Note: the PDK is modified. The flow below ran on IHP SG13G2 with a modified .lib file, in which the cells' delays, pin capacitances and power were randomly rescaled. The results are therefore not those of the original IHP SG13G2. The other PDK files (.lef, .gds, wire RC) are unchanged.

`config.mk`:
```
export PLATFORM = ihp-sg13g2
export DESIGN_NAME = ped_crossing_signal
export DESIGN_NICKNAME = d
export VERILOG_FILES = /design/src/rtl/ped_pkg.sv /design/src/rtl/btn_sync_edge.sv /design/src/rtl/ped_crossing_signal.sv
export SDC_FILE = /design/constraint.sdc
export NUM_CORES = 1
export LEC_CHECK = 0
export BUFFER_PORTS_ARGS = -buffer_cell sg13g2_buf_4
export CORE_UTILIZATION = 45
export DETAILED_ROUTE_END_ITERATION = 6
export LIB_FILES = /design/modified/sg13g2_stdcell_typ_1p20V_25C.lib
export PLACE_DENSITY = 0.62
export SYNTH_ARGS = -nofsm -noshare
export SYNTH_HDL_FRONTEND = slang
export SYNTH_SLANG_ARGS = --single-unit
```
`constraint.sdc`:
```
create_clock -name clk -period 1.4 [get_ports clk]
set_input_delay 0.14 -clock clk [delete_from_list [all_inputs] [get_ports clk]]
set_output_delay 0.14 -clock clk [all_outputs]
set_load 0.02 [all_outputs]
```
`src/rtl/ped_pkg.sv`:
```
// Shared types and default timing for the pedestrian crossing head.
package ped_pkg;

  typedef enum reg [1:0] {
    P_IDLE  = 2'd0,
    P_WALK  = 2'd1,
    P_FLASH = 2'd2
  } ped_state_t;

  localparam int unsigned DEF_WALK_CYCLES  = 3;
  localparam int unsigned DEF_FLASH_CYCLES = 2;
  localparam int unsigned DEF_BLINK_HALF   = 1;
  localparam int unsigned DEF_CNT_W        = 4;

  // Odd parity rules out 0 and 2 lamps lit; the AND rules out all three.
  function automatic logic is_onehot3(input logic a, input logic b, input logic c);
    return (a ^ b ^ c) & ~(a & b & c);
  endfunction

endpackage

```
`src/rtl/btn_sync_edge.sv`:
```
// Two-flop synchronizer for the raw push button followed by a rising-edge pulse.
module btn_sync_edge (
  input  logic clk,
  input  logic rst_n,
  input  logic btn_i,
  output logic pulse_o
);

  logic sync1_q;
  logic sync2_q;
  logic prev_q;

  always_ff @(posedge clk or negedge rst_n) begin
    if (!rst_n) begin
      sync1_q <= 1'b0;
      sync2_q <= 1'b0;
      prev_q  <= 1'b0;
    end else begin
      sync1_q <= btn_i;
      sync2_q <= sync1_q;
      prev_q  <= sync2_q;
    end
  end

  assign pulse_o = sync2_q & ~prev_q;

endmodule

```
`src/rtl/ped_crossing_signal.sv`:
```
// Pedestrian head: latches button requests and serves each one as WALK, flashing
// DON'T WALK, then steady DON'T WALK during the next vehicle red phase.
module ped_crossing_signal
  import ped_pkg::*;
#(
  parameter int unsigned WALK_CYCLES  = DEF_WALK_CYCLES,
  parameter int unsigned FLASH_CYCLES = DEF_FLASH_CYCLES,
  parameter int unsigned BLINK_HALF   = DEF_BLINK_HALF,
  parameter int unsigned CNT_W        = DEF_CNT_W
) (
  input  logic             clk,
  input  logic             rst_n,
  input  logic             red,
  input  logic             yellow,
  input  logic             green,
  input  logic             ped_btn,
  output logic             walk,
  output logic             dont_walk,
  output logic             ped_wait,
  output logic [CNT_W-1:0] countdown,
  output logic             fault
);

  localparam int unsigned BLK_W = (BLINK_HALF > 1) ? $clog2(BLINK_HALF) : 1;

  localparam logic [CNT_W-1:0] TOTAL       = CNT_W'(WALK_CYCLES + FLASH_CYCLES);
  localparam logic [CNT_W-1:0] FLASH_TOTAL = CNT_W'(FLASH_CYCLES);
  localparam logic [CNT_W-1:0] WALK_LAST   = CNT_W'(WALK_CYCLES - 1);
  localparam logic [CNT_W-1:0] FLASH_LAST  = CNT_W'(FLASH_CYCLES - 1);
  localparam logic [BLK_W-1:0] BLINK_LAST  = BLK_W'(BLINK_HALF - 1);

  ped_state_t       state_q, state_d;
  logic [CNT_W-1:0] phase_q, phase_d;
  logic [BLK_W-1:0] blink_cnt_q, blink_cnt_d;
  logic             blink_lvl_q, blink_lvl_d;
  logic             req_q, req_d;
  logic             red_q;
  logic             walk_q, walk_d;
  logic             dont_walk_q, dont_walk_d;
  logic [CNT_W-1:0] countdown_q, countdown_d;
  logic             fault_q;

  logic btn_pulse;
  logic fault_now;
  logic red_onset;
  logic abort_now;

  btn_sync_edge u_btn (
    .clk    (clk),
    .rst_n  (rst_n),
    .btn_i  (ped_btn),
    .pulse_o(btn_pulse)
  );

  assign fault_now = ~is_onehot3(red, yellow, green);
  assign red_onset = red & ~red_q & ~fault_now;
  assign abort_now = ~red | fault_now;

  // Lamp outputs are registered from the current state, so WALK appears one
  // edge after the onset; an abort overrides them on the very next edge.
  always_comb begin
    state_d     = state_q;
    phase_d     = phase_q;
    blink_cnt_d = blink_cnt_q;
    blink_lvl_d = blink_lvl_q;
    req_d       = req_q;
    walk_d      = 1'b0;
    dont_walk_d = 1'b1;
    countdown_d = '0;

    case (state_q)
      P_IDLE: begin
        if (red_onset && req_q) begin
          state_d = P_WALK;
          phase_d = '0;
          req_d   = 1'b0;
        end
      end
      P_WALK: begin
        if (abort_now) begin
          state_d = P_IDLE;
          phase_d = '0;
        end else begin
          walk_d      = 1'b1;
          dont_walk_d = 1'b0;
          countdown_d = TOTAL - phase_q;
          if (phase_q == WALK_LAST) begin
            state_d     = P_FLASH;
            phase_d     = '0;
            blink_cnt_d = '0;
            blink_lvl_d = 1'b1;
          end else begin
            phase_d = phase_q + 1'b1;
          end
        end
      end
      P_FLASH: begin
        if (abort_now) begin
          state_d = P_IDLE;
          phase_d = '0;
        end else begin
          dont_walk_d = blink_lvl_q;
          countdown_d = FLASH_TOTAL - phase_q;
          if (phase_q == FLASH_LAST) begin
            state_d = P_IDLE;
            phase_d = '0;
          end else begin
            phase_d = phase_q + 1'b1;
          end
          if (blink_cnt_q == BLINK_LAST) begin
            blink_cnt_d = '0;
            blink_lvl_d = ~blink_lvl_q;
          end else begin
            blink_cnt_d = blink_cnt_q + 1'b1;
          end
        end
      end
      default: begin
        state_d = P_IDLE;
        phase_d = '0;
      end
    endcase

    // A press arriving on the serving edge belongs to the next red.
    if (btn_pulse) req_d = 1'b1;
  end

  always_ff @(posedge clk or negedge rst_n) begin
    if (!rst_n) begin
      state_q     <= P_IDLE;
      phase_q     <= '0;
      blink_cnt_q <= '0;
      blink_lvl_q <= 1'b1;
      req_q       <= 1'b0;
      red_q       <= 1'b1;
      walk_q      <= 1'b0;
      dont_walk_q <= 1'b1;
      countdown_q <= '0;
      fault_q     <= 1'b0;
    end else begin
      state_q     <= state_d;
      phase_q     <= phase_d;
      blink_cnt_q <= blink_cnt_d;
      blink_lvl_q <= blink_lvl_d;
      req_q       <= req_d;
      red_q       <= red;
      walk_q      <= walk_d;
      dont_walk_q <= dont_walk_d;
      countdown_q <= countdown_d;
      fault_q     <= fault_now;
    end
  end

  assign walk      = walk_q;
  assign dont_walk = dont_walk_q;
  assign ped_wait  = req_q;
  assign countdown = countdown_q;
  assign fault     = fault_q;

endmodule

```
`ihp-sg13g2_excerpts/config.mk`:
```
# From ihp-sg13g2/config.mk (excerpt)
# A value set with ?= is a default, which the design's own settings replace.
export DONT_USE_CELLS += \
sg13g2_lgcp_1 \
sg13g2_sighold \
sg13g2_slgcp_1 \
sg13g2_dfrbp_2
export IO_PLACER_V ?= Metal2
export IO_PLACER_H ?= Metal3
export MIN_ROUTING_LAYER    ?= Metal2
export MAX_ROUTING_LAYER    ?= Metal5
```
`ihp-sg13g2_excerpts/tech.lef`:
```
# From ihp-sg13g2/lef/sg13g2_tech.lef (excerpt)
LAYER Metal2
  TYPE ROUTING ;
  DIRECTION VERTICAL ;
  PITCH 0.48 ;
  WIDTH 0.20 ;
END Metal2
LAYER Metal3
  TYPE ROUTING ;
  DIRECTION HORIZONTAL ;
  PITCH 0.42 ;
  WIDTH 0.20 ;
END Metal3
LAYER Metal4
  TYPE ROUTING ;
  DIRECTION VERTICAL ;
  PITCH 0.48 ;
  WIDTH 0.20 ;
END Metal4
LAYER Metal5
  TYPE ROUTING ;
  DIRECTION HORIZONTAL ;
  PITCH 0.42 ;
  WIDTH 0.20 ;
END Metal5
# From ihp-sg13g2/lef/sg13g2_stdcell.lef (excerpt)
SITE CoreSite
  CLASS CORE ;
  SIZE 0.48 BY 3.78 ;
END CoreSite
```
`ihp-sg13g2_excerpts/setRC.tcl`:
```
# From ihp-sg13g2/setRC.tcl (excerpt)
# Resistance in kohm and capacitance in pF, per um of wire. Final timing uses extracted values instead.
set_layer_rc -layer Metal2 -resistance 2.53519E-03 -capacitance 1.69121E-04
set_layer_rc -layer Metal3 -resistance 1.54329E-03 -capacitance 1.82832E-04
set_layer_rc -layer Metal4 -resistance 6.31424E-04 -capacitance 1.66454E-04
set_layer_rc -layer Metal5 -resistance 6.84051E-04 -capacitance 8.57431E-05
set_wire_rc -signal -resistance 2.07259E-03 -capacitance 1.73072E-04
set_wire_rc -clock -resistance 2.48603E-03 -capacitance 1.44812E-04
```
`ihp-sg13g2_excerpts/modified/cells.lib`:
```
/* modified .lib (not the original values) */
/* Excerpt of the modified library that the flow read. Cells: for some kinds of gate, the type with
   the most total area after synthesis of run 1. It also covers part of the worst setup path after
   synthesis of run 1. Some of that path's arcs have their delay table, with only the index points
   near the path's slews and loads. Of an arc's conditions, only those that set its delay on the
   path are kept. The other tables are samples, cut to their first index points. Everything else is
   left out. */
/* /design/modified/sg13g2_stdcell_typ_1p20V_25C.lib (modified) */
library (sg13g2_stdcell_typ_1p20V_25C) {
  delay_model : table_lookup;
  capacitive_load_unit (1,pf);
  leakage_power_unit : "1pW";
  time_unit : "1ns";
  voltage_unit : "1V";
  nom_voltage : 1.2;
  power_lut_template (POWER_7x7ds1) {
    variable_1 : input_transition_time;
    variable_2 : total_output_net_capacitance;
  }
  lu_table_template (TIMING_DELAY_7x7ds1) {
    variable_1 : input_net_transition;
    variable_2 : total_output_net_capacitance;
  }
  power_lut_template (passive_POWER_7x1ds1) {
    variable_1 : input_transition_time;
  }
  cell (sg13g2_a21o_1) {
    area : 12.7008;
    pin (X) {
      direction : "output";
      function : "((A1*A2)+B1)";
      timing () {
        related_pin : "B1";
        timing_sense : positive_unate;
        timing_type : combinational;
        when : "(A1 * !A2)";
        cell_rise (TIMING_DELAY_7x7ds1) {
          index_1 ("0.0186, 0.0966, 0.174");
          index_2 ("0.001, 0.0234");
          values ( \
            "0.0756383, 0.17043", \
            "0.124336, 0.22136", \
            "0.154726, 0.255086" \
          );
        }
      }
    }
    pin (A1) {
      direction : "input";
      capacitance : 0.00315239;
      rise_capacitance : 0.00314358;
      fall_capacitance : 0.00316122;
    }
    pin (A2) {
      direction : "input";
      capacitance : 0.00325651;
      rise_capacitance : 0.00330761;
      fall_capacitance : 0.0032054;
    }
    pin (B1) {
      direction : "input";
      capacitance : 0.00305269;
      rise_capacitance : 0.00312731;
      fall_capacitance : 0.00297808;
    }
  }
  cell (sg13g2_a221oi_1) {
    area : 14.5152;
    cell_leakage_power : 119.971;
    pin (Y) {
      direction : "output";
      function : "!((A1*A2)+(B1*B2)+C1)";
      internal_power () {
        related_pin : "C1";
        rise_power (POWER_7x7ds1) {
          index_1 ("0.0186, 0.0966, 0.174");
          index_2 ("0.001, 0.0234, 0.039");
          values ( \
            "0.00322496, 0.00349535, 0.00349625", \
            "0.00310097, 0.00328855, 0.00331848", \
            "0.00321745, 0.00329283, 0.00326698" \
          );
        }
      }
    }
    pin (A1) {
      direction : "input";
      capacitance : 0.0034412;
      rise_capacitance : 0.00341185;
      fall_capacitance : 0.00347055;
    }
    pin (A2) {
      direction : "input";
      capacitance : 0.00348287;
      rise_capacitance : 0.00353888;
      fall_capacitance : 0.00342686;
    }
    pin (B1) {
      direction : "input";
      capacitance : 0.00339245;
      rise_capacitance : 0.0033828;
      fall_capacitance : 0.00340211;
    }
    pin (B2) {
      direction : "input";
      capacitance : 0.00350388;
      rise_capacitance : 0.00357889;
      fall_capacitance : 0.00342889;
    }
    pin (C1) {
      direction : "input";
      capacitance : 0.00331284;
      rise_capacitance : 0.00340271;
      fall_capacitance : 0.00322298;
    }
  }
  cell (sg13g2_and2_1) {
    area : 9.072;
    cell_leakage_power : 97.7031;
    pin (X) {
      direction : "output";
      function : "(A*B)";
    }
    pin (A) {
      direction : "input";
      capacitance : 0.0020849;
      rise_capacitance : 0.00208638;
      fall_capacitance : 0.00208341;
    }
    pin (B) {
      direction : "input";
      capacitance : 0.00207962;
      rise_capacitance : 0.00212339;
      fall_capacitance : 0.00203585;
    }
  }
  cell (sg13g2_and2_2) {
    area : 10.8864;
    pin (X) {
      direction : "output";
      function : "(A*B)";
      timing () {
        related_pin : "B";
        timing_sense : positive_unate;
        timing_type : combinational;
        cell_rise (TIMING_DELAY_7x7ds1) {
          index_1 ("0.0186, 0.0966, 0.174");
          index_2 ("0.001, 0.0468");
          values ( \
            "0.127845, 0.243043", \
            "0.177579, 0.293821", \
            "0.21402, 0.332859" \
          );
        }
      }
    }
    pin (A) {
      direction : "input";
      capacitance : 0.00208168;
      rise_capacitance : 0.00208496;
      fall_capacitance : 0.0020784;
    }
    pin (B) {
      direction : "input";
      capacitance : 0.00209364;
      rise_capacitance : 0.00214136;
      fall_capacitance : 0.00204592;
    }
  }
  cell (sg13g2_buf_8) {
    area : 23.5872;
    cell_leakage_power : 1018.25;
    pin (X) {
      direction : "output";
      function : "A";
      timing () {
        related_pin : "A";
        timing_sense : positive_unate;
        timing_type : combinational;
        cell_rise (TIMING_DELAY_7x7ds1) {
          index_1 ("0.0186, 0.0966, 0.174");
          index_2 ("0.001, 0.1872");
          values ( \
            "0.0798947, 0.184057", \
            "0.13396, 0.239804", \
            "0.169135, 0.277786" \
          );
        }
      }
    }
    pin (A) {
      direction : "input";
      capacitance : 0.00822315;
      rise_capacitance : 0.0083605;
      fall_capacitance : 0.00808581;
    }
  }
  cell (sg13g2_dfrbpq_1) {
    area : 48.9888;
    cell_leakage_power : 653.46;
    pin (Q) {
      direction : "output";
      function : "IQ";
      timing () {
        related_pin : "CLK";
        timing_sense : non_unate;
        timing_type : rising_edge;
        cell_rise (TIMING_DELAY_7x7ds1) {
          index_1 ("0.0186, 0.0966, 0.174");
          index_2 ("0.001, 0.0234");
          values ( \
            "0.187574, 0.265867", \
            "0.23266, 0.311642", \
            "0.263462, 0.3423" \
          );
        }
      }
    }
    pin (CLK) {
      direction : "input";
      capacitance : 0.00301895;
      rise_capacitance : 0.00323659;
      fall_capacitance : 0.00276504;
      internal_power () {
        rise_power (passive_POWER_7x1ds1) {
          index_1 ("0.0186, 0.0966, 0.174");
          values ( \
            "0.00905838, 0.00874161, 0.00876326" \
          );
        }
      }
    }
    pin (D) {
      direction : "input";
      capacitance : 0.00154739;
      rise_capacitance : 0.00153639;
      fall_capacitance : 0.00155839;
    }
    pin (RESET_B) {
      direction : "input";
      capacitance : 0.00554446;
      rise_capacitance : 0.00555528;
      fall_capacitance : 0.00553543;
    }
    ff (IQ,IQN) {
      clear : "RESET_B'";
      clocked_on : "CLK";
      next_state : "D";
    }
  }
  cell (sg13g2_inv_1) {
    area : 5.4432;
    cell_leakage_power : 75.6038;
    pin (Y) {
      direction : "output";
      function : "!(A)";
      timing () {
        related_pin : "A";
        timing_sense : negative_unate;
        timing_type : combinational;
        cell_rise (TIMING_DELAY_7x7ds1) {
          index_1 ("0.0186, 0.0966");
          index_2 ("0.001, 0.0234, 0.039");
          values ( \
            "0.0329035, 0.135835, 0.205019", \
            "0.0637334, 0.203806, 0.275747" \
          );
        }
      }
    }
    pin (A) {
      direction : "input";
      capacitance : 0.00321154;
      rise_capacitance : 0.0032695;
      fall_capacitance : 0.0031536;
    }
  }
  cell (sg13g2_mux2_1) {
    area : 18.144;
    cell_leakage_power : 268.51;
    pin (X) {
      direction : "output";
      function : "(!S*A0)+(S*A1)";
      timing () {
        related_pin : "A0";
        timing_sense : positive_unate;
        timing_type : combinational;
        cell_rise (TIMING_DELAY_7x7ds1) {
          index_1 ("0.0186, 0.0966");
          index_2 ("0.001, 0.0234, 0.039");
          values ( \
            "0.108867, 0.206182, 0.267351", \
            "0.157805, 0.255578, 0.31688" \
          );
        }
      }
    }
    pin (A0) {
      direction : "input";
      capacitance : 0.00216883;
      rise_capacitance : 0.00220195;
      fall_capacitance : 0.0021357;
    }
    pin (A1) {
      direction : "input";
      capacitance : 0.00225;
      rise_capacitance : 0.00228298;
      fall_capacitance : 0.00221701;
    }
    pin (S) {
      direction : "input";
      capacitance : 0.00393924;
      rise_capacitance : 0.00397534;
      fall_capacitance : 0.00390314;
    }
  }
  cell (sg13g2_nand2_1) {
    area : 7.2576;
    cell_leakage_power : 90.1826;
    pin (Y) {
      direction : "output";
      function : "!(A*B)";
    }
    pin (A) {
      direction : "input";
      capacitance : 0.00285707;
      rise_capacitance : 0.00289836;
      fall_capacitance : 0.00281578;
    }
    pin (B) {
      direction : "input";
      capacitance : 0.00294834;
      rise_capacitance : 0.00306507;
      fall_capacitance : 0.0028316;
    }
  }
  cell (sg13g2_nand3_1) {
    area : 9.072;
    pin (Y) {
      direction : "output";
      function : "!(A*B*C)";
      timing () {
        related_pin : "C";
        timing_sense : negative_unate;
        timing_type : combinational;
        cell_fall (TIMING_DELAY_7x7ds1) {
          index_1 ("0.0186, 0.0966, 0.174");
          index_2 ("0.001, 0.0234");
          values ( \
            "0.0582941, 0.196363", \
            "0.0845508, 0.228238", \
            "0.101887, 0.255187" \
          );
        }
      }
    }
    pin (A) {
      direction : "input";
      capacitance : 0.00285097;
      rise_capacitance : 0.00288658;
      fall_capacitance : 0.00281536;
    }
    pin (B) {
      direction : "input";
      capacitance : 0.0029794;
      rise_capacitance : 0.00308376;
      fall_capacitance : 0.00287503;
    }
    pin (C) {
      direction : "input";
      capacitance : 0.00294938;
      rise_capacitance : 0.00306925;
      fall_capacitance : 0.00282951;
    }
  }
  cell (sg13g2_nor2_1) {
    area : 7.2576;
    cell_leakage_power : 60.5342;
    pin (Y) {
      direction : "output";
      function : "!(A+B)";
      timing () {
        related_pin : "A";
        timing_sense : negative_unate;
        timing_type : combinational;
        cell_rise (TIMING_DELAY_7x7ds1) {
          index_1 ("0.0186, 0.0966");
          index_2 ("0.001, 0.0234, 0.039");
          values ( \
            "0.0482401, 0.198855, 0.3021", \
            "0.0754522, 0.234646, 0.338239" \
          );
        }
      }
    }
    pin (A) {
      direction : "input";
      capacitance : 0.00294946;
      rise_capacitance : 0.00292181;
      fall_capacitance : 0.0029771;
    }
    pin (B) {
      direction : "input";
      capacitance : 0.00283149;
      rise_capacitance : 0.00290299;
      fall_capacitance : 0.00275998;
    }
  }
  cell (sg13g2_o21ai_1) {
    area : 9.072;
    cell_leakage_power : 163.366;
    pin (Y) {
      direction : "output";
      function : "!((A1+A2)*B1)";
      timing () {
        related_pin : "A1";
        timing_sense : negative_unate;
        timing_type : combinational;
        cell_rise (TIMING_DELAY_7x7ds1) {
          index_1 ("0.0186, 0.0966, 0.174");
          index_2 ("0.001, 0.0234, 0.039");
          values ( \
            "0.070852, 0.237045, 0.350843", \
            "0.101069, 0.271394, 0.385492", \
            "0.120717, 0.300791, 0.415307" \
          );
        }
      }
      internal_power () {
        related_pin : "B1";
        rise_power (POWER_7x7ds1) {
          index_1 ("0.0186, 0.0966, 0.174");
          index_2 ("0.001, 0.0234, 0.039");
          values ( \
            "0.00195054, 0.00254204, 0.00253326", \
            "0.0017739, 0.00227019, 0.00231508", \
            "0.00194467, 0.00210359, 0.00226063" \
          );
        }
      }
    }
    pin (A1) {
      direction : "input";
      capacitance : 0.0030344;
      rise_capacitance : 0.00311776;
      fall_capacitance : 0.00295103;
    }
    pin (A2) {
      direction : "input";
      capacitance : 0.00300654;
      rise_capacitance : 0.00317479;
      fall_capacitance : 0.00283829;
    }
    pin (B1) {
      direction : "input";
      capacitance : 0.00288867;
      rise_capacitance : 0.00296966;
      fall_capacitance : 0.00280768;
    }
  }
  cell (sg13g2_xnor2_1) {
    area : 14.5152;
    cell_leakage_power : 149.971;
    pin (Y) {
      direction : "output";
      function : "!(A^B)";
      timing () {
        related_pin : "A";
        timing_sense : non_unate;
        timing_type : combinational;
        cell_rise (TIMING_DELAY_7x7ds1) {
          index_1 ("0.0186, 0.0966, 0.174");
          index_2 ("0.001, 0.0234, 0.039");
          values ( \
            "0.0511323, 0.17523, 0.259766", \
            "0.0770215, 0.205468, 0.290346", \
            "0.0931044, 0.231585, 0.317196" \
          );
        }
      }
    }
    pin (A) {
      direction : "input";
      capacitance : 0.00432878;
      rise_capacitance : 0.00435433;
      fall_capacitance : 0.00430322;
    }
    pin (B) {
      direction : "input";
      capacitance : 0.003918;
      rise_capacitance : 0.0039344;
      fall_capacitance : 0.0039016;
    }
  }
}
```
Results with the modified .lib:
# Word level (Yosys, flattened, before mapping)
# Cells that the tools add are included.
dict set report op_classes {
  n_mul 0
  div 0
  n_shift 0
  order_cmp 0
  addsub 4
  n_eq_ne 11
  muxes 33
  reduce_logical 9
  bitwise_logic 15
}
# cell count
set op_table {}
lappend op_table {{two-way mux 4 bit} 7}
lappend op_table {{two-way mux 1 bit} 15}
lappend op_table {{one-hot mux 4 bit (3 select lines)} 1}
lappend op_table {{two-way mux 2 bit} 5}
lappend op_table {{!= test 2 bit, second input constant} 5}
lappend op_table {{one-hot mux 4 bit (2 select lines)} 1}
lappend op_table {{bitwise AND 1 bit} 6}
lappend op_table {{!= test 3 bit, second input constant} 2}
lappend op_table {{inverter 1 bit} 6}
lappend op_table {{one-hot mux 1 bit (2 select lines)} 3}
lappend op_table {{one-hot mux 2 bit (3 select lines)} 1}
lappend op_table {{nonzero test 2 bit} 3}
lappend op_table {{AND reduction 5 bit} 1}
lappend op_table {{adder 4 x 1 -> 4 bit, second input constant} 1}
lappend op_table {{== test 4 x 1 -> 1 bit, second input constant} 1}
lappend op_table {{== test 4 x 2 -> 1 bit, second input constant} 1}
lappend op_table {{AND reduction 4 bit} 1}
lappend op_table {{subtractor 2 x 4 -> 4 bit, first input constant} 1}
lappend op_table {{subtractor 3 x 4 -> 4 bit, first input constant} 1}
lappend op_table {{AND reduction 3 bit} 1}
lappend op_table {{== test 2 x 1 -> 1 bit, second input constant} 1}
lappend op_table {{== test 2 bit, second input constant} 1}
lappend op_table {{logical NOT 2 bit} 1}
lappend op_table {{AND reduction 2 bit} 1}
lappend op_table {{other kinds (4)} 5}
dict set report totals {
  latchBits 0
  memories 0
  input_bits 6
  output_inout_bits 8
  register_bits 20
  mem_bits_rw 0
  elab_cells 85
  mem_bits_ro 0
}

# Depth between registers and ports, before layout
# Gate-level depths: netlist of run 1.
dict set report logic_depth {
  ltp_word 9
  mapped_depth 6
  depth_no_buf 4
}

# Hierarchy
# Synthesis of run 1 repeated with hierarchy kept, for this count alone.
dict set report hier_totals {
  cells_unflattened 107
  hier_area_um2 1787.1
}
# mod seq_area_each_um2 area_per_inst_um2 cells_per_inst instances
set modules_own_cells {}
lappend modules_own_cells {ped_crossing_signal 783.8 1627.4 103 1}
lappend modules_own_cells {btn_sync_edge 147.0 159.7 4 1}

# Worst setup path before layout of run 1
# Ideal clock, no wire load.
dict set report synth_timing {
  kind {reg2reg}
  start {reg phase_q[1]}
  end {reg phase_q[3]}
  stages_incl_launch_ff 6
  period_less_slack_ns 1.066
  slack_ns 0.334
  setup_ns 0.146
  required_ns 1.254
  t_arrival_ns 0.921
  n_path_buf 1
  cell_sequence {dfrbpq_1 > buf_8 > and2_2 > nand3_1 > a221oi_1 > a21o_1}
}
dict set report synth_via {
  elab_chain_cells 4
  word_cells_on_any_way 8
  classes_between {add/sub: 1; eq/ne: 2; mux: 5}
}
# item line_no
set synth_rtl {}
lappend synth_rtl {{from (decl)} ped_crossing_signal.sv:33} ;# logic [CNT_W-1:0] phase_q, phase_d;
lappend synth_rtl {{from (signal assigned)} ped_crossing_signal.sv:142} ;# phase_q <= phase_d;
lappend synth_rtl {{adder 4 x 1 -> 4 bit (tied with other cells)} {ped_crossing_signal.sv:93, ped_crossing_signal.sv:108}}
lappend synth_rtl {{two-way mux 4 bit (on tied branches)} {ped_crossing_signal.sv:104, ped_crossing_signal.sv:87}}
lappend synth_rtl {{two-way mux 4 bit (on tied branches)} {ped_crossing_signal.sv:98, ped_crossing_signal.sv:80}}
lappend synth_rtl {{one-hot mux 4 bit (3 select lines) (*)} ped_crossing_signal.sv:71} ;# case (state_q)
# Every way passes the cells marked *; elsewhere a longest branch is shown, timed or not.
# A chain may end at the register's enable or synchronous reset.

# Worst setup path in the final report of run 1
dict set report layout_timing {
  start {reg phase_q[1]}
  end {reg state_q[1]}
}
dict set report layout_via {
  elab_chain_cells 3
  word_cells_on_any_way 5
  classes_between {eq/ne: 4; reduce/logical: 1}
}
# item line_no
set layout_rtl {}
lappend layout_rtl {{== test 4 x 1 -> 1 bit / == test 4 x 2 -> 1 bit (equally long branches)} {ped_crossing_signal.sv:104, ped_crossing_signal.sv:87}}
lappend layout_rtl {{!= test 3 bit (no line)} --}
lappend layout_rtl {{AND reduction 3 bit (no line) (*)} --}
lappend layout_rtl {{to (signal assigned)} ped_crossing_signal.sv:141} ;# state_q <= state_d;
lappend layout_rtl {{to (decl)} ped_crossing_signal.sv:32} ;# ped_state_t state_q, state_d;
# Marked as above.

# The excerpt's cells in the synthesized netlist of run 1
# lib_cell count area_um2
set synth_cell_usage {}
lappend synth_cell_usage {dfrbpq_1 19 930.8}
lappend synth_cell_usage {a221oi_1 9 130.6}
lappend synth_cell_usage {o21ai_1 11 99.8}
lappend synth_cell_usage {buf_8 4 94.3}
lappend synth_cell_usage {nand2_1 7 50.8}
lappend synth_cell_usage {nor2_1 7 50.8}
lappend synth_cell_usage {inv_1 9 49.0}
lappend synth_cell_usage {mux2_1 2 36.3}
lappend synth_cell_usage {nand3_1 4 36.3}
lappend synth_cell_usage {and2_1 3 27.2}
lappend synth_cell_usage {a21o_1 2 25.4}
lappend synth_cell_usage {xnor2_1 1 14.5}
lappend synth_cell_usage {and2_2 1 10.9}
lappend synth_cell_usage {{other types (13)} 21 224.9}
lappend synth_cell_usage {{all cells} 100 1781.7}

# Slew, load and delay along the worst setup path after synthesis of run 1
# Ideal clock, no wire load.
dict set report synth_launch {
  kind {reg2reg}
  launch_clock_arrival_ns 0.0000
}
# lib_cell pins edge_in_out input_slew_ns load_cap_pF cell_delay_ns out_arrival_ns
set synth_path_arcs {}
lappend synth_path_arcs {dfrbpq_1 {CLK to Q} {rise to rise} 0.0000 0.0084 0.2025 0.2025}
lappend synth_path_arcs {buf_8 {A to X} {rise to rise} 0.0545 0.0280 0.1200 0.3225}
lappend synth_path_arcs {and2_2 {B to X} {rise to rise} 0.0414 0.0132 0.1733 0.4958}
lappend synth_path_arcs {nand3_1 {C to Y} {rise to fall} 0.0679 0.0034 0.0901 0.5859}
lappend synth_path_arcs {a221oi_1 {B1 to Y} {fall to rise} 0.0598 0.0031 0.1841 0.7700}
lappend synth_path_arcs {a21o_1 {B1 to X} {rise to rise} 0.1577 0.0015 0.1507 0.9207}
dict set report synth_path_end {
  t_arrival_ns 0.9207
  required_ns 1.2543
  slack_ns 0.3336
}

Results with the modified .lib:
==> flow_summary.ini, run 1 <==
[status]
outcome = finished clean

[sta]
relSlewSlack_pct = 86.70
drv_fanout = 0
grt_setup_unrepaired = no
hold_viol_final = 0
fin_crit_ps = 1255
fin_skew_ps = 9.445
slew_violations = 0
tightest_slew_ps = 333.6
period_share_pct = 89.67
finalWorstSetupSlack_ps = 144.7
setup_viol = 0
setup_tns_ps = 0
fmax_mhz = 796.6

[die]
n_tap_cell = 0
die_y_um = 97.93
die-area_mm2 = 0.009589
dieWidth_um = 97.93
num_io_pins = 14
fp.coreArea_mm2 = 0.003774
placementRows = 16
start_util_pct = 47.21

[critical_path]
crit_required_ps = 1560
cp.arrival_ps = 1410
path_max_fanout = 6
cp-start-kind = register
r2r_slack_ps = 140
reg2reg_to = state_q[1]$_DFFE_PN0P_
critPathCaptureType = register
crit_type = reg -> reg
r2r_start = phase_q[1]$_DFFE_PN0P_
worstRegToRegCells = 5

[drt]
firstDrtPassIters = 4
drcViolationCount = 0
initialDrtViolationCount = 93
wl_metal2_um = 1340
drt_wl_total_um = 2594
wire_per_inst_um = 21.26
vias_per_cell = 6.082
metal4WireLength_um = 73
vias = 742
ant_nets = 0
wl_metal3_um = 1180

[cells_and_area]
diodes = 0
nets = 129
drive_gt1_share_pct = 22.13
final_cells = 122
fill_cells = 213
syn_to_final_growth_pct = 11.30
layout.area.seq_um2 = 930.8
multi_input_area_um2 = 678.6

[global_routing]
overflow = 0
grt_pass1_wl_um = 4579
grt_max_degree = 9
first_global_vias = 785
antenna_found_initial = 0
grt_use_total_pct = 4.519

[clocking]
cts_hold_buf = 1
clk_pin_slew_ps = 90
htree_levels = 2
cts_buffers = 5
clock_tree.root_cell = buf_2
cts_tree = built
clk_latency_ps = 300
clock_path_buffers = 2
clkSinkCount = 19
postCtsSetupRepairBufs = 0
postCtsResizedCells = 0

[place]
dp_hpwl_um = 1918
placedCellCount = 115
gp_congestion = 0.4711
dp_worst_setup_slack_ps = 210.4
port_buffers = 13

[logic_synthesis]
yosysUniqueCellTypes = 26
synth_area_mm2 = 0.001782
syn-num-nets = 106
synth.avg_cell_area_um2 = 17.82
yosysSeqAreaShare_pct = 52.24
syn_inst = 100
yosys_warnings = 1
ys_ff_latch = 19

[hold_path]
min-delay-path-class = in -> async

[job]
maxCapViolations = 0

[power_and_ir_drop]
ir_worst_vdd_v = 0.002803
leakage_nw = 121.2
power.density_mw_per_mm2 = 438.1
-- worst max-delay path by stage --
stage / from / end / slack [ps] / cells after the start
CTS: phase_q[1]$_DFFE_PN0P_ / state_q[1]$_DFFE_PN0P_ / 160 / 5
detailed placement: phase_q[1]$_DFFE_PN0P_ / state_q[1]$_DFFE_PN0P_ / 210 / 5
global route: phase_q[1]$_DFFE_PN0P_ / state_q[1]$_DFFE_PN0P_ / 30 / 5
floorplan: phase_q[1]$_DFFE_PN0P_ / phase_q[3]$_DFFE_PN0P_ / 330 / 5
global placement: phase_q[1]$_DFFE_PN0P_ / state_q[1]$_DFFE_PN0P_ / 200 / 5
finish: phase_q[1]$_DFFE_PN0P_ / state_q[1]$_DFFE_PN0P_ / 140 / 5
-- worst max-delay path, stage by stage, from the launching register on --
cell and delay (ps):
dfrbpq_1 300, buf_1 210, nand2b_1 140, inv_1 90, a221oi_1 190, and2_1 180
-- cells by family (layout without fill, tap and decap cells) --
family | count (synthesis) | in the layout | synth area share [%]
buf+inv | 15 | 37 | 9.674
mux | 2 | 2 | 2.037
xor+xnor | 1 | 1 | 0.8147
flops | 19 | 19 | 52.24
compound gates | 27 | 27 | 17.00
simple gates | 36 | 36 | 18.23
-- stage by stage --
step,power (mW),instance area (µm²),hold WS (ps),util (%)
finish,0.8687,1983,91.34,52.55
global route,0.9036,1983,69.74,52.55
CTS,0.8748,1983,89.78,52.55
detailed placement,0.6914,1916,225.7,50.77
global placement,0.6901,1916,232.3,50.77
floorplan,0.6646,1782,178.7,-
-- where the power goes --
part	internal [mW]	switching [mW]	total, mW
clock	0.0711	0.119	0.190
sequential	0.605	0.00808	0.613
combinational	0.0291	0.0363	0.0655
total	0.705	0.163	0.869
-- cell usage after synthesis --
library cell	n	area share (%)
nand2_2	1	0.61
nor2_2	2	1.2
a221oi_1	9	7.3
and3_1	1	0.71
a21oi_1	4	2.0
dfrbpq_1	19	52
mux2_1	2	2.0
xnor2_1	1	0.81
nor2b_1	1	0.51
nor4_1	1	0.61
nand3_1	4	2.0
buf_8	4	5.3
nand4_1	1	0.61
buf_4	2	1.6
nor2_1	7	2.9
nand2_1	7	2.9
and2_1	3	1.5
nand2b_1	3	1.5
and2_2	1	0.61
inv_1	9	2.7
nand2b_2	1	0.81
nor3_1	2	1.0
o21ai_1	11	5.6
a22oi_1	1	0.61
nor2b_2	1	0.71
a21o_1	2	1.4
-- flip-flops by register name (all words and copies together) (netlist names) --
name           flops
blink_lvl_q        1
countdown          4
dont_walk          1
fault              1
ped_wait           1
phase_q            4
red_q              1
state_q            2
u_btn.prev_q       1
u_btn.sync1_q      1
u_btn.sync2_q      1
walk               1
-- area by class of cell --
cell class | instances | share of cell area, %
clock buffer | 5 | 2.287
clock inverter | 1 | 0.2745
inverter | 9 | 2.470
multi-input combinational | 66 | 34.22
sequential | 19 | 46.94
timing repair buffer | 22 | 13.82
-- cell usage in the layout (no fill, tap or decap) --
cell           netlist  final
nor2b_2              1      1
nor4_1               1      1
nor2b_1              1      1
buf_2                0      7
nor3_1               2      2
nand2b_1             3      3
o21ai_1             11     11
nand4_1              1      1
dlygate4sd3_1        0      1
a21oi_1              4      4
nand2_1              7      7
a221oi_1             9      9
buf_4                2     14
a21o_1               2      2
buf_1                0      5
nand2b_2             1      1
nor2_2               2      2
dfrbpq_1            19     19
xnor2_1              1      1
and2_1               3      3
nand2_2              1      1
inv_1                9     10
nor2_1               7      7
and3_1               1      1
and2_2               1      1
nand3_1              4      4
a22oi_1              1      1
mux2_1               2      2
-- metal layers --
layer | part of all wire, % | vias up | track usage (%)
Metal5 | 0 | - | 0
Metal4 | 2.8 | 0 | 0
Metal3 | 45 | 13 | 7.190
Metal2 | 52 | 323 | 11.42
Metal1 | - | 406 | -
Note: power is estimated with default switching activity, not from simulation.
==> inputs of run 2 (changes only) <==
- ABC_AREA: not set -> 1
- CORE_UTILIZATION: 45 -> 30
- CTS_CLUSTER_SIZE: not set -> 6
- PLACE_DENSITY: 0.62 -> 0.44
Results with the modified .lib:
==> flow_summary.ini, run 2 <==
[sta]
fin_skew_ps = 2.606
grt_setup_unrepaired = no
drv_fanout = 0
fmax_mhz = 981.2
relSlewSlack_pct = 87.50
setup_viol = 0
period_share_pct = 72.80
tightest_slew_ps = 313.4
hold_viol_final = 0
slew_violations = 0
fin_crit_ps = 1019
timing.hold.ws_ps = 55.53
setup_tns_ps = 0

[power_and_ir_drop]
ir_worst_vdd_v = 0.003170
power.density_mw_per_mm2 = 487.0
total_power_mw = 0.9171
leakage_nw = 188.8

[critical_path]
startpoint = phase_q[0]$_DFFE_PN0P_
path_cells = inv_1 > o21ai_1 > nand3_1 > o21ai_1
reg2reg_to = countdown[2]$_DFF_PN0_
crit_end = countdown[2]$_DFF_PN0_
cp-start-kind = register
worst-path-stages = 4
critPathCaptureType = register
r2r_start = phase_q[0]$_DFFE_PN0P_
crit_family = flip-flops
critPathSlowestCell = dfrbpq_1
crit_required_ps = 1530
crit_type = reg -> reg
path_max_fanout = 7
cp.arrival_ps = 1150
worstRegToRegCells = 4
r2r_slack_ps = 380
crit_top_cell = o21ai_1
cp_slowest_stage_delay_ps = 310
path_buf_inv = 1

[die]
fp.coreArea_mm2 = 0.004899
n_tap_cell = 0
placementRows = 18
dieWidth_um = 107.7
start_util_pct = 32.33
die-area_mm2 = 0.01159
die_y_um = 107.7
num_io_pins = 14

[drt]
vias = 640
initialDrtViolationCount = 24
wire_per_inst_um = 21.29
drcViolationCount = 0
ant_nets = 0
firstDrtPassIters = 4
vias_per_cell = 5.470
drt_wl_total_um = 2491

[cells_and_area]
final_common_cell = nand2_1
diodes = 0
layout_common_cells = 23 x nand2_1, 19 x dfrbpq_1, 18 x buf_4
nets = 124
final_util_pct = 38.44
syn_to_final_growth_pct = 18.90
drive_gt1_share_pct = 25.64
fill_cells = 328

[place]
dp_hpwl_um = 1925
gp_congestion = 0.4700
port_buffers = 13

[logic_synthesis]
syn-num-nets = 101
synth_compound_area_share_pct = 4.582
synth_area_mm2 = 0.001584
yosys-top-cells-area = dfrbpq_1 59%, nand2_1 11%, nand3_1 4.6%, xnor2_1 4.6%, o21ai_1 4.0%
synth_comb_area_leader = simple AND/OR/NAND/NOR gates
yosys_warnings = 1
synth.area.mux_share_pct = 0
synth_top_area_share_pct = 58.76
synth.avg_cell_area_um2 = 16.67
yosys.area_share.simple_pct = 27.03
synth_top_area_cell = dfrbpq_1
syn_inst = 95
yosysSeqAreaShare_pct = 58.76
synth_flop_cell = dfrbpq_1
synth_common_cells = 23 x nand2_1, 19 x dfrbpq_1, 10 x inv_1
yosysMostFrequentCell = nand2_1
ys_ff_latch = 19
yosysUniqueCellTypes = 15
synth_xor_xnor_area_share_pct = 4.582

[hold_path]
min-delay-path-class = in -> reg

[clocking]
clkSinkCount = 19
postCtsResizedCells = 0
clk_pin_slew_ps = 60
cts_tree = built
clk_latency_ps = 280
cts_buffers = 5
clock_tree.root_cell = buf_4
htree_levels = 2
postCtsSetupRepairBufs = 0
clock_path_buffers = 2

[global_routing]
grt_use_total_pct = 3.633
antenna_found_initial = 0
grt_pass1_wl_um = 4255
overflow = 0
first_global_vias = 694
grt_max_degree = 9

[job]
maxCapViolations = 0

[status]
outcome = finished clean
[run 2: through the flow]
stage	cells	setup slack, ps	cell area (µm²)
after CTS	117	383.9	1883
after global routing	117	259.2	1883
after global placement	110	288.2	1789
final	117	380.8	1883
after floorplan	95	531.2	1584
after detailed placement	110	296.5	1789
[run 2: kinds of logic after synthesis]
kind of cell           after synthesis
AO/OA/AOI/OAI                        8
XOR/XNOR                             5
buffers and inverters               13
flip-flops                          19
AND/OR/NAND/NOR                     50
[run 2: worst min path at each step]
stage / start / to / cells after the start / slack (ps)
after floorplan: ped_btn / u_btn.sync1_q$_DFF_PN0_ / 0 / 180
after global placement: u_btn.sync1_q$_DFF_PN0_ / u_btn.sync2_q$_DFF_PN0_ / 0 / 220
after detailed placement: u_btn.sync1_q$_DFF_PN0_ / u_btn.sync2_q$_DFF_PN0_ / 0 / 230
after CTS: red / red_q$_DFF_PN1_ / 2 / 50
after global routing: red / red_q$_DFF_PN1_ / 2 / 40
final: red / red_q$_DFF_PN1_ / 2 / 60
[run 2: cell type report]
type	instances	area [µm²]	area share (%)
Inverter	13	79.83	4.239
Timing Repair Buffer	16	221.4	11.75
Multi-Input combinational cell	63	573.4	30.44
Sequential cell	19	930.8	49.42
Clock buffer	5	72.58	3.854
Clock inverter	1	5.443	0.2890
[run 2: what timing repair did]
| action | CTS | global route |
|---|---|---|
| hold buffers | 1 | 0 |
| endpoints found under the hold margin | 1 | 0 |
| endpoints found under the setup margin | 0 | 0 |
[run 2: layer usage]
layer | wire length (µm) | vias to the layer above | GRT usage (%)
Metal2 | 1329 | 267 | 8.937
Metal3 | 1124 | 8 | 5.945
Metal4 | 36 | 2 | 0
Metal1 | - | 363 | -
Metal5 | 0 | - | 0
[run 2: power by group]
| group | internal, mW | total (mW) | switching, mW |
|---|---|---|---|
| clock | 0.130 | 0.252 | 0.122 |
| combinational | 0.0213 | 0.0503 | 0.0290 |
| sequential | 0.607 | 0.614 | 0.00706 |
| total | 0.759 | 0.917 | 0.158 |
==> inputs of run 3 (changes only) <==
- PLACE_DENSITY: 0.44 -> 0.46
- clock period: 1.4 -> 0.9 ns (I/O delays scaled with it)
Results with the modified .lib:
==> flow_summary.ini, run 3 (synthesized netlist as in run 2, its figures left out) <==
[clocking]
clkSinkCount = 19
clk_pin_slew_ps = 60
htree_levels = 2
clock_tree.root_cell = buf_4
clk_latency_ps = 280
cts_tree = built
clock_path_buffers = 2
cts_buffers = 5

[drt]
metal4WireLength_um = 60
wire_per_inst_um = 19.14
vias_per_cell = 5.216
wl_metal3_um = 1263
firstDrtPassIters = 3
ant_nets = 0
drt_wl_total_um = 2661
vias = 725
initialDrtViolationCount = 21
wl_metal2_um = 1337
highest_layer = Metal4
drcViolationCount = 0

[global_routing]
grt_pass1_wl_um = 4521
overflow = 0
first_global_vias = 768
grt_max_degree = 9
grt_use_total_pct = 3.753
antenna_found_initial = 0

[sta]
fin_crit_ps = 931.4
fin_skew_ps = 2.812
drv_fanout = 0
slew_violations = 0
period_share_pct = 103.5
hold_viol_final = 0
setup_viol = 7
finalWorstSetupSlack_ps = -31.44
setup_tns_ps = -138.4
relSlewSlack_pct = 91.70
fmax_mhz = 1074
tightest_slew_ps = 208.1
grt_setup_unrepaired = yes

[cells_and_area]
drive_gt1_share_pct = 41.01
syn_to_final_growth_pct = 34.94
final_cell_area_mm2 = 0.002137
layout_common_cells = 19 x buf_4, 19 x buf_1, 15 x nand2_2
diodes = 0
nets = 146

[power_and_ir_drop]
pwr-share-comb_pct = 6.6
internal-power_mw = 1.194
p_switching_mw = 0.2570
power.clock.fraction_pct = 27.4
power.density_mw_per_mm2 = 679.1
leakage_nw = 183.2
power_frac_seq_pct = 65.9
switching_share_pct = 17.70
ir_worst_vdd_v = 0.006210
total_power_mw = 1.452

[die]
dieWidth_um = 107.7
placementRows = 18
n_tap_cell = 0
start_util_pct = 32.33
die_y_um = 107.7
fp.coreArea_mm2 = 0.004899
num_io_pins = 14
die-area_mm2 = 0.01159

[place]
port_buffers = 13
dp_hpwl_um = 2078
gp_congestion = 0.4698
placed_area_mm2 = 0.001931

[critical_path]
path_max_fanout = 5
r2r_start = state_q[1]$_DFFE_PN0P_
cp-start-kind = register
worstRegToRegCells = 6
crit_required_ps = 1050
critPathCaptureType = register
reg2reg_to = phase_q[1]$_DFFE_PN0P_
crit_type = reg -> reg
r2r_slack_ps = -30
cp.arrival_ps = 1080

[status]
violations = setup timing
outcome = finished with violations

[hold_path]
min-delay-path-class = in -> async

[job]
maxCapViolations = 0
run 3: metal layers:
layer	GRT usage (%)	vias to the layer above
Metal1	-	407
Metal3	6.139	12
Metal4	0.2118	0
Metal2	9.022	306
Metal5	0	-
run 3: worst max path at each step:
stage,startpoint,endpoint,cells past startpoint
floorplan,phase_q[0]$_DFFE_PN0P_,countdown[2]$_DFF_PN0_,4
global placement,state_q[0]$_DFFE_PN0P_,phase_q[0]$_DFFE_PN0P_,7
detailed placement,state_q[0]$_DFFE_PN0P_,phase_q[0]$_DFFE_PN0P_,7
CTS,state_q[1]$_DFFE_PN0P_,phase_q[0]$_DFFE_PN0P_,6
global route,phase_q[1]$_DFFE_PN0P_,countdown[2]$_DFF_PN0_,4
finish,state_q[1]$_DFFE_PN0P_,phase_q[1]$_DFFE_PN0P_,6
run 3: layout make-up:
class | instances | area (µm²)
inverters | 13 | 96.16
multi-input cells | 63 | 620.5
clock inverters | 1 | 5.443
repair buffers | 38 | 401.0
flip-flops and latches | 19 | 941.7
clock buffers | 5 | 72.58
fillers | 298 | 2762
run 3: repair_timing:
item / CTS / global route
setup endpoints to repair: 10 / 13
resized for setup: 15 / 11
pin swaps: 7 / 11
hold endpoints to repair: 2 / 0
setup buffers: 2 / 1
hold buffers: 2 / 0
run 3: worst max-delay path, stage by stage (launching register included):
cell	delay [ps]
dfrbpq_2	260
nand2b_1	120
nor2_2	130
nand2_2	150
nand2_2	60
nand2_2	50
nand2_1	30
run 3: per-stage QoR:
step                std cells  setup WS [ps]  utilization [%]  hold slack (ps)
floorplan                  95          31.24                -            128.7
global placement          128         -62.12            39.41            216.8
detailed placement        128         -76.81            39.41            215.4
CTS                       138         -22.27            42.78            50.55
global route              139         -129.6            43.63            38.90
finish                    139         -31.44            43.63            55.86
run 3: power groups by stage:
stage               Clock, mW  Combinational, mW  Sequential [mW]
global placement            0             0.0875            0.969
CTS                     0.416             0.0957            0.955
floorplan                   0             0.0258            0.974
detailed placement          0             0.0883            0.969
finish                  0.398             0.0965            0.957
global route            0.450              0.108            0.958
